[config.mk]
export PLATFORM = asap7
export DESIGN_NAME = fifo_wptr_full
export DESIGN_NICKNAME = d
export VERILOG_FILES = /design/src/rtl/fifo_wptr_full.sv
export SDC_FILE = /design/constraint.sdc
export NUM_CORES = 1
export LEC_CHECK = 0
export ABC_AREA = 1
export BUFFER_PORTS_ARGS = -buffer_cell BUFx2_ASAP7_75t_R
export CELL_PAD_IN_SITES_DETAIL_PLACEMENT = 0
export CELL_PAD_IN_SITES_GLOBAL_PLACEMENT = 1
export CORE_ASPECT_RATIO = 1.2
export CORE_MARGIN = 2
export CORE_UTILIZATION = 45
export CORNER = TC
export CTS_BUF_LIST = BUFx4_ASAP7_75t_R
export DETAILED_ROUTE_END_ITERATION = 12
export PLACE_DENSITY_LB_ADDON = 0.1
export SYNTH_ARGS = -nofsm -noshare
export SYNTH_HDL_FRONTEND = slang
export SYNTH_SLANG_ARGS = --single-unit
[constraint.sdc]
# times in ps, capacitances in fF
create_clock -name wclk -period 760 [get_ports wclk]
set_clock_uncertainty 20 [all_clocks]
set_input_delay 76 -clock wclk [delete_from_list [all_inputs] [get_ports wclk]]
set_output_delay 76 -clock wclk [all_outputs]
set_load 3 [all_outputs]
[src/rtl/fifo_wptr_full.sv]
// Write-side control of the async FIFO: write pointer, synchronized read pointer,
// full/almost-full flags, write-side fill level and sticky overflow, all in wclk.
module fifo_wptr_full #(
    parameter int ADDRSIZE  = 4,
    parameter int AF_MARGIN = 2
) (
    input  logic                wclk,
    input  logic                wrst,
    input  logic                winc,
    input  logic [ADDRSIZE:0]   rptr,
    output logic [ADDRSIZE-1:0] waddr,
    output logic                wclken,
    output logic [ADDRSIZE:0]   wptr,
    output logic                wfull,
    output logic                walmost_full,
    output logic [ADDRSIZE:0]   wlevel,
    output logic                woverflow
);

    localparam int DEPTH = 2 ** ADDRSIZE;
    localparam logic [ADDRSIZE:0] AF_THRESH = (ADDRSIZE + 1)'(DEPTH - AF_MARGIN);

    logic [ADDRSIZE:0] wbin_q, wbin_d;
    logic [ADDRSIZE:0] wptr_q, wptr_d;
    logic [ADDRSIZE:0] wq1_rptr_q, wq2_rptr_q;
    logic              wfull_q, wfull_d;
    logic              walmost_full_q, walmost_full_d;
    logic [ADDRSIZE:0] wlevel_q, wlevel_d;
    logic              woverflow_q, woverflow_d;

    logic              accept;
    logic [ADDRSIZE:0] rbin;

    // Each binary bit is the XOR of its Gray bit and every Gray bit above it.
    function automatic logic [ADDRSIZE:0] grayToBin(input logic [ADDRSIZE:0] g);
        logic [ADDRSIZE:0] b;
        b = '0;
        for (int i = 0; i <= ADDRSIZE; i++) begin
            b[i] = ^(g >> i);
        end
        return b;
    endfunction

    always_comb begin
        accept         = winc & ~wfull_q;
        wbin_d         = wbin_q + {{ADDRSIZE{1'b0}}, accept};
        wptr_d         = (wbin_d >> 1) ^ wbin_d;
        rbin           = grayToBin(wq2_rptr_q);
        wlevel_d       = wbin_d - rbin;
        walmost_full_d = (wlevel_d >= AF_THRESH);
        wfull_d        = (wptr_d == {~wq2_rptr_q[ADDRSIZE:ADDRSIZE-1],
                                     wq2_rptr_q[ADDRSIZE-2:0]});
        woverflow_d    = woverflow_q | (winc & wfull_q);
    end

    always_ff @(posedge wclk) begin
        if (wrst) begin
            wbin_q         <= '0;
            wptr_q         <= '0;
            wq1_rptr_q     <= '0;
            wq2_rptr_q     <= '0;
            wfull_q        <= 1'b0;
            walmost_full_q <= 1'b0;
            wlevel_q       <= '0;
            woverflow_q    <= 1'b0;
        end else begin
            wbin_q         <= wbin_d;
            wptr_q         <= wptr_d;
            wq1_rptr_q     <= rptr;
            wq2_rptr_q     <= wq1_rptr_q;
            wfull_q        <= wfull_d;
            walmost_full_q <= walmost_full_d;
            wlevel_q       <= wlevel_d;
            woverflow_q    <= woverflow_d;
        end
    end

    assign waddr        = wbin_q[ADDRSIZE-1:0];
    assign wclken       = accept;
    assign wptr         = wptr_q;
    assign wfull        = wfull_q;
    assign walmost_full = walmost_full_q;
    assign wlevel       = wlevel_q;
    assign woverflow    = woverflow_q;

endmodule

==> qor.csv, run 1 <==
stage,metric,value,unit
run_status,status,"complete, no violations",
detailed_routing,wire per inst,1.28,µm
yosys,"area leader, netlist",DFFHQNx1,
floorplan,core area,42.8,µm²
yosys,fraction of registers with async set/reset,0,%
sta,final hold violations,0,
finish,share of layout cells above drive strength 1,38.8,%
power,VDD IR-drop max,0.000895,V
detailed_routing,final WL,307,µm
power,pwr dens,3930,nW/µm²
detailed_routing,Post-route DRC,0,
clock_network,CTS Sinks,27,
yosys,most frequent cells after synthesis,"INVx1 (29), DFFHQNx1 (27), NOR2x1 (23)",
finish,synth-to-layout area growth,16.3,%
min_path,HP Class,primary input to flop,
sta,Slew HR,68.2,%
floorplan,I/O Pins,26,
floorplan,Row Count,26,
power,Static Leakage,19.9,nW
placement,post-DP HPWL,269,µm
sta,Fin Hold WS,13.0,ps
sta,Final min period,364,ps
yosys,syn_nets,171,
clock_network,Root Driver,BUFx4,
critical_path,CP max stage delay,77,ps
clock_network,cts hold-fix bufs,0,
clock_network,CTS buffer count,3,
yosys,most common cell in the netlist,INVx1,
detailed_routing,Pre-antenna DRT Iters,2,
sta,Fin Setup TNS,0,ps
critical_path,crit-path max FO,5,
global_route,M3 Use GR,6.96,%
global_route,M2 usage,7.24,%
critical_path,CP Capture Type,flop,
yosys,Unique masters post-synth,24,
clock_network,H-tree depth,1,
detailed_routing,Vias,1185,
placement,Post-DP Area,23.8,µm²
finish,final instance area,24.2,µm²
yosys,register area share after synthesis,37.8,%
sta,Final setup violation count,0,
floorplan,die height,11.4,µm
yosys,number of synthesized register bits,27,
global_route,number of global-route vias before repair,1173,
global_route,global-route wire length before repair,530,µm
sta,max-slew violations,0,
clock_network,maximum clock path buffer count,2,
sta,RSZ-0062 raised after global routing,no,
placement,gpl congestion,0.510,
clock_network,CTS resizes,0,
critical_path,Reg2Reg Depth,11,
min_path,worst hold path stage count,2,
detailed_routing,Final ANT Viol Nets,0,
global_route,largest net degree at the start of global routing,17,
yosys,Synth Flop Type,DFFHQNx1,
flow_run,Max-Cap Viols,0,
clock_network,post-CTS setup buffer count,0,
floorplan,die area,117,µm²
finish,Nets,198,
yosys,synthesized area per cell,0.128,µm²
global_route,GR peak layer,M2,
critical_path,Setup crit start kind,flop,
finish,number of antenna diodes,0,
detailed_routing,Via density,4.94,
detailed_routing,initial drt markers,10,
critical_path,Worst path top cell family by delay,simple AND/OR/NAND/NOR gates,
critical_path,"slowest stage cell, crit path",DFFHQNx1,
floorplan,die width,10.2,µm
floorplan,Starting Density,48.6,%
clock_network,Clock Latency Late Sink,58,ps
sta,Worst Tran Pin Value,102,ps
sta,FMAX,2.75,GHz
clock_network,Clock Pin Slew Worst Setup and Hold Paths,34,ps
placement,Port Buffer Count,25,
global_route,Overflow after GRT,0,
critical_path,CP cell instances,XOR2x2 > NAND2x2 > NAND2x2 > XOR2x2 > NOR2x1 > FAx1 > AO21x1 > AND2x2 > OAI21x1 > NAND2x1 > INVx1,
yosys,area share of the largest cell type after synthesis,37.8,%
critical_path,Crit Path Class,flop to flop,
critical_path,required time worst endpoint,787,ps
critical_path,Worst Path Arrival,391,ps
global_route,M4 GRT Util,1.85,%
clock_network,CTS tree,built,
yosys,top post-synthesis cells by area,"DFFHQNx1 (38%), XOR2x2 (10%), NOR2x1 (9.7%)",
yosys,Post-Synthesis Cells,162,
yosys,number of warning messages in the yosys log,1,
global_route,Total GRT Usage,3.48,%
critical_path,Critical Path Stages,11,
sta,Final Cycle Share,47.9,%
yosys,Netlist Area Pre-Place,20.8,µm²
critical_path,CP Buf/Inv Count,1,
-- report_power, final --
part	switching, mW	internal [mW]
clock	0.0137	0.00789
combinational	0.0149	0.0118
sequential	0.00139	0.0455
-- cells in the final DEF, fill, tap and decap left out, types with 3 or more instances in the layout --
| cell type | n |
|---|---|
| INVx1 | 29 |
| OA21x2 | 3 |
| AOI21x1 | 8 |
| DFFHQNx1 | 27 |
| NAND2x2 | 4 |
| OAI21x1 | 9 |
| BUFx4 | 3 |
| XOR2x2 | 13 |
| AND2x2 | 16 |
| NAND2x1 | 12 |
| NOR2x1 | 23 |
| INVx2 | 3 |
| BUFx2 | 25 |
-- layout make-up --
type	count	area, µm²
Clock buffer	3	0.306
Tap cell	52	1.52
Inverter	33	1.52
Sequential cell	27	7.87
Timing Repair Buffer	25	1.82
Multi-Input combinational cell	99	11.1
Fill cell	233	18.6
Clock inverter	1	0.0875
-- through the flow --
step                      utilization [%]  instances  power, mW  setup slack [ps]
after floorplan                         -        162     0.0714               409
after global placement               55.6        236     0.0756               396
after detailed placement             55.6        236     0.0759               392
after CTS                            56.5        240     0.0958               394
after global routing                 56.5        240     0.0983               383
final                                56.5        240     0.0952               396
-- state kept, by name (all words and copies together) (netlist names) --
signal,count
woverflow,1
walmost_full,1
wlevel,5
wq2_rptr_q,5
wbin_q,5
wfull,1
wq1_rptr_q,5
wptr,4
-- path summary, 6_finish.rpt --
path / start / slack (ps) / endpoint
min: rptr[0] / 13 / wq1_rptr_q[0]$_SDFF_PP0_
max: wq2_rptr_q[4]$_SDFF_PP0_ / 396 / wlevel[4]$_SDFF_PP0_
min reg2reg: wq1_rptr_q[1]$_SDFF_PP0_ / 27 / wq2_rptr_q[1]$_SDFF_PP0_
max reg2reg: wq2_rptr_q[4]$_SDFF_PP0_ / 396 / wlevel[4]$_SDFF_PP0_
-- per-layer routing --
layer  wire length [µm]  share of wire (%)
M5                    6                2.0
M7                    0                  0
M4                   32                 10
M6                    0                  0
M3                  144                 47
M2                  125                 41
-- cells by family (layout without fill, tap and decap cells) --
kind of cell	after synthesis	count (layout)	share of synthesized area (%)
buf+inv	36	62	8.90
simple gates	60	60	28.0
fa+ha+maj	1	1	0.981
compound gates	22	22	11.8
xor+xnor	16	16	12.4
flops	27	27	37.8
(Power assumes the default switching activity.)
==> run 2: changes to the inputs <==
--- a/config.mk
+++ b/config.mk
@@ -11,7 +11,7 @@
 export CELL_PAD_IN_SITES_GLOBAL_PLACEMENT = 1
 export CORE_ASPECT_RATIO = 1.2
 export CORE_MARGIN = 2
-export CORE_UTILIZATION = 45
+export CORE_UTILIZATION = 41
 export CORNER = TC
 export CTS_BUF_LIST = BUFx4_ASAP7_75t_R
 export DETAILED_ROUTE_END_ITERATION = 12
==> constraint.sdc (replaced) <==
# times in ps, capacitances in fF
create_clock -name wclk -period 305 [get_ports wclk]
set_clock_uncertainty 20 [all_clocks]
set_input_delay 30.5 -clock wclk [delete_from_list [all_inputs] [get_ports wclk]]
set_output_delay 30.5 -clock wclk [all_outputs]
set_load 3 [all_outputs]
==> qor.csv, run 2 (synthesized netlist as in run 1, its figures left out) <==
stage,metric,value,unit
global_route,Total GRT Usage,3.61,%
sta,max-slew violations,0,
finish,utilization after layout,56.7,%
detailed_routing,Vias,1286,
floorplan,die area,124,µm²
finish,"commonest non-fill, non-tap cell in the layout",BUFx2,
floorplan,I/O Pins,26,
global_route,number of global-route vias before repair,1331,
sta,Final setup violation count,3,
critical_path,flop-to-flop setup slack,-26,ps
critical_path,CP Capture Type,flop,
flow_run,Max-Cap Viols,0,
sta,Fin Hold WS,4.74,ps
sta,Worst Tran Pin Value,71.1,ps
critical_path,required time worst endpoint,336,ps
min_path,HP Class,primary input to flop,
detailed_routing,initial drt markers,8,
detailed_routing,M4 WL post-DR,22,µm
finish,number of antenna diodes,0,
floorplan,Starting Density,42.8,%
clock_network,maximum clock path buffer count,2,
floorplan,Row Count,28,
clock_network,Clock Pin Slew Worst Setup and Hold Paths,28,ps
power,VDD IR-drop max,0.00176,V
finish,synth-to-layout area growth,32.4,%
detailed_routing,Final ANT Viol Nets,0,
clock_network,Root Driver,BUFx4,
clock_network,H-tree depth,1,
finish,Nets,232,
placement,Inst Count DP,260,
finish,Layout Cells excl Fill,278,
sta,RSZ-0062 raised after global routing,yes,
run_status,status,"finished, violations left",
critical_path,Worst Path Arrival,362,ps
sta,Final min period,331,ps
finish,share of layout cells above drive strength 1,50.5,%
detailed_routing,final WL,337,µm
floorplan,die width,10.5,µm
critical_path,"slowest stage cell, crit path",DFFHQNx1,
power,Static Leakage,24.6,nW
placement,post-DP HPWL,288,µm
placement,Port Buffer Count,25,
clock_network,Clock Latency Late Sink,55,ps
run_status,failing checks,negative setup slack,
clock_network,CTS buffer count,3,
detailed_routing,M3 WL,176,µm
detailed_routing,Pre-antenna DRT Iters,2,
critical_path,Setup crit start kind,flop,
global_route,global-route wire length before repair,580,µm
floorplan,core area,48.6,µm²
detailed_routing,wire per inst,1.21,µm
clock_network,CTS tree,built,
finish,filler cell count,265,
power,pwr dens,9090,nW/µm²
detailed_routing,Post-route DRC,0,
sta,final hold violations,0,
finish,"commonest cells after routing, fill and taps aside","BUFx2 (37), INVx1 (29), DFFHQNx1 (27)",
critical_path,crit-path max FO,3,
placement,gpl congestion,0.514,
critical_path,CP cell instances,XNOR2x2 > NAND2x2 > NAND2x2 > XOR2x2 > NOR2x2 > FAx1 > AO21x1 > AND2x2 > OAI21x1 > NAND2x1 > OAI21x1,
global_route,Overflow after GRT,0,
floorplan,die height,11.8,µm
critical_path,CP max stage delay,66,ps
sta,FMAX,3.02,GHz
clock_network,CTS Sinks,27,
detailed_routing,Via density,4.63,
sta,Fin Setup TNS,-63.2,ps
sta,Final Cycle Share,108,%
sta,Slew HR,77.8,%
global_route,largest net degree at the start of global routing,15,
sta,worst setup margin,-25.9,ps
detailed_routing,routed length on M2,125,µm
critical_path,Crit Path Class,flop to flop,
power,Pwr Total,0.250,mW
==> run 2: cell types whose count changed in the layout (fill, tap and decap cells not counted), moves of 3 or more <==
cell    previous run  this run
BUFx2             25        37
NOR2x1            23        20
BUFx3              0        21
NOR2x2             1         4
==> run 2: layer usage <==
| layer | track usage, % | share of wire [%] | vias to the layer above |
|---|---|---|---|
| M6 | 0 | 0 | 0 |
| M3 | 8.19 | 52 | 37 |
| M1 | - | - | 591 |
| M7 | 0 | 0 | - |
| M2 | 6.58 | 37 | 645 |
| M4 | 1.33 | 6.5 | 13 |
| M5 | 1.28 | 3.6 | 0 |
==> run 2: worst max-delay path: cells and delay by family, from the launching register on <==
family / cells / cell delay (ps)
adder cells (fa/ha/maj): 1 / 28
AND/OR/NAND/NOR: 5 / 80
XOR/XNOR: 2 / 82
AO/OA/AOI/OAI: 3 / 50
flip-flops: 1 / 66
==> run 2: path summary, 6_finish.rpt <==
kind / startpoint / endpoint / cells past startpoint
worst min-delay path: wrst / wq2_rptr_q[0]$_SDFF_PP0_ / 3
worst max register to register: wq2_rptr_q[2]$_SDFF_PP0_ / walmost_full$_SDFF_PP0_ / 11
worst min register to register: wq1_rptr_q[0]$_SDFF_PP0_ / wq2_rptr_q[0]$_SDFF_PP0_ / 1
worst max-delay path: wq2_rptr_q[2]$_SDFF_PP0_ / walmost_full$_SDFF_PP0_ / 11
==> run 2: power by group <==
group          leakage (nW)  total [mW]  switching (mW)  internal (mW)
Combinational          18.1      0.0786          0.0405         0.0381
Clock                 0.477      0.0546          0.0308         0.0238
Sequential             6.06       0.117         0.00360          0.114
==> run 2: layout make-up <==
type                            instances  area, µm²  share of cell area, %
Inverter                               33       1.52                   5.50
Timing Repair Buffer                   59       4.68                   17.0
Tap cell                               56       1.63                   5.93
Clock buffer                            4      0.408                   1.48
Sequential cell                        27       7.87                   28.6
Multi-Input combinational cell         99       11.4                   41.5
==> run 2: stage by stage <==
stage / area (µm²) / setup slack, ps
floorplan: 20.8 / -45.2
CTS: 27.1 / -27.9
global route: 27.6 / -37.5
global placement: 25.7 / -24.6
finish: 27.6 / -25.9
detailed placement: 25.7 / -29.3
==> run 2: repair_timing <==
item | CTS | global route
hold buffers | 12 | 0
pin swaps | 7 | 7
resized for setup | 1 | 4
hold endpoints to repair | 15 | 0
setup endpoints to repair | 4 | 6
setup buffers | 0 | 2
==> run 3: changes to the inputs <==
--- a/config.mk
+++ b/config.mk
@@ -16,6 +16,7 @@
 export CTS_BUF_LIST = BUFx4_ASAP7_75t_R
 export DETAILED_ROUTE_END_ITERATION = 12
 export PLACE_DENSITY_LB_ADDON = 0.1
+export REMOVE_ABC_BUFFERS = 1
 export SYNTH_ARGS = -nofsm -noshare
 export SYNTH_HDL_FRONTEND = slang
 export SYNTH_SLANG_ARGS = --single-unit
==> qor.csv, run 3 (synthesized netlist as in run 1, its figures left out) <==
stage,metric,value,unit
floorplan,Starting Density,42.8,%
detailed_routing,Vias,1292,
sta,RSZ-0062 raised after global routing,yes,
global_route,Overflow after GRT,0,
global_route,global-route wire length before repair,568,µm
detailed_routing,M3 WL,168,µm
global_route,number of global-route vias before repair,1282,
clock_network,Clock Latency Late Sink,55,ps
sta,final hold violations,0,
power,Static Leakage,24.2,nW
clock_network,CTS buffer count,3,
clock_network,CTS Sinks,27,
finish,share of layout cells above drive strength 1,49.3,%
clock_network,Clock Pin Slew Worst Setup and Hold Paths,29,ps
detailed_routing,Pre-antenna DRT Iters,3,
placement,gpl congestion,0.512,
floorplan,die width,10.5,µm
detailed_routing,Post-route DRC,0,
flow_run,Max-Cap Viols,0,
detailed_routing,initial drt markers,7,
critical_path,CP Capture Type,flop,
clock_network,maximum clock path buffer count,2,
sta,Final Cycle Share,108,%
power,VDD IR-drop max,0.00216,V
sta,Worst Tran Pin Value,68.3,ps
finish,number of antenna diodes,0,
sta,max-slew violations,0,
sta,Fin Hold WS,1.37,ps
placement,post-DP HPWL,286,µm
critical_path,Crit Path Class,flop to flop,
placement,Place WS,-30.4,ps
critical_path,Worst Path Arrival,361,ps
floorplan,core area,48.6,µm²
detailed_routing,Final ANT Viol Nets,0,
run_status,status,"finished, violations left",
sta,Fin Setup TNS,-66.2,ps
run_status,failing checks,negative setup slack,
finish,utilization after layout,56.1,%
detailed_routing,wire per inst,1.23,µm
sta,Slew HR,78.7,%
floorplan,die height,11.8,µm
detailed_routing,Via density,4.66,
sta,Final min period,329,ps
critical_path,required time worst endpoint,337,ps
sta,Final setup violation count,4,
sta,worst setup margin,-24.3,ps
clock_network,Root Driver,BUFx4,
floorplan,Row Count,28,
finish,synth-to-layout area growth,31.0,%
sta,FMAX,3.04,GHz
clock_network,H-tree depth,1,
finish,filler cell count,268,
detailed_routing,routed length on M2,133,µm
global_route,Total GRT Usage,3.51,%
placement,Port Buffer Count,25,
floorplan,I/O Pins,26,
finish,"commonest cells after routing, fill and taps aside","BUFx2 (37), INVx1 (29), DFFHQNx1 (27)",
detailed_routing,final WL,341,µm
finish,Nets,231,
finish,"commonest non-fill, non-tap cell in the layout",BUFx2,
detailed_routing,M4 WL post-DR,27,µm
power,pwr dens,9100,nW/µm²
clock_network,CTS tree,built,
global_route,largest net degree at the start of global routing,17,
critical_path,crit-path max FO,3,
min_path,HP Class,primary input to flop,
critical_path,Setup crit start kind,flop,
floorplan,die area,124,µm²
## run 3: worst paths after layout
check / endpoint / slack [ps] / from / cells after the start
worst max register to register: walmost_full$_SDFF_PP0_ / -24 / wq2_rptr_q[2]$_SDFF_PP0_ / 11
worst min-delay path: wq2_rptr_q[1]$_SDFF_PP0_ / 1 / wrst / 3
worst max-delay path: walmost_full$_SDFF_PP0_ / -24 / wq2_rptr_q[2]$_SDFF_PP0_ / 11
worst min register to register: wq2_rptr_q[4]$_SDFF_PP0_ / 28 / wq1_rptr_q[4]$_SDFF_PP0_ / 1
## run 3: stage by stage
stage / cell area (µm²) / cells / total power, mW
finish: 27.3 / 277 / 0.248
global route: 27.3 / 277 / 0.257
CTS: 27.1 / 275 / 0.249
detailed placement: 25.6 / 258 / 0.196
global placement: 25.6 / 258 / 0.195
floorplan: 20.5 / 159 / 0.176
## run 3: final cells by class
| cell class | instances | area (µm²) | share of cell area, % |
|---|---|---|---|
| Clock buffer | 3 | 0.306 | 1.12 |
| Clock inverter | 1 | 0.0875 | 0.321 |
| Inverter | 33 | 1.52 | 5.56 |
| Multi-Input combinational cell | 99 | 11.3 | 41.3 |
| Sequential cell | 27 | 7.87 | 28.9 |
| Tap cell | 56 | 1.63 | 5.99 |
| Timing Repair Buffer | 58 | 4.59 | 16.8 |
## run 3: report_power, final
part | internal (mW) | switching (mW)
logic | 0.0384 | 0.0404
registers | 0.114 | 0.00342
clock network | 0.0196 | 0.0327
total | 0.172 | 0.0765
## run 3: routing by layer
| layer | track usage (%) | share of wire [%] | up-vias |
|---|---|---|---|
| M5 | 0.976 | 3.2 | 0 |
| M2 | 6.69 | 39 | 655 |
| M7 | 0 | 0 | - |
| M3 | 7.50 | 49 | 38 |
| M4 | 1.84 | 7.9 | 10 |
| M6 | 0 | 0 | 0 |
| M1 | - | - | 589 |
## run 3: critical path, cell delays in order, from the launching register on
cell,delay [ps]
DFFHQNx1,66
XNOR2x2,46
NAND2x2,16
NAND2x2,11
XOR2x2,36
NOR2x2,12
FAx1,28
AO21x1,27
AND2x2,22
OAI21x1,10
NAND2x1,17
OAI21x1,13
## run 3: timing repair
item	4_1_cts	5_1_grt
setup endpoints to repair	6	6
setup buffers	1	2
resized for setup	3	0
pin swaps	8	3
hold buffers	12	0
endpoints found under the hold margin	15	0
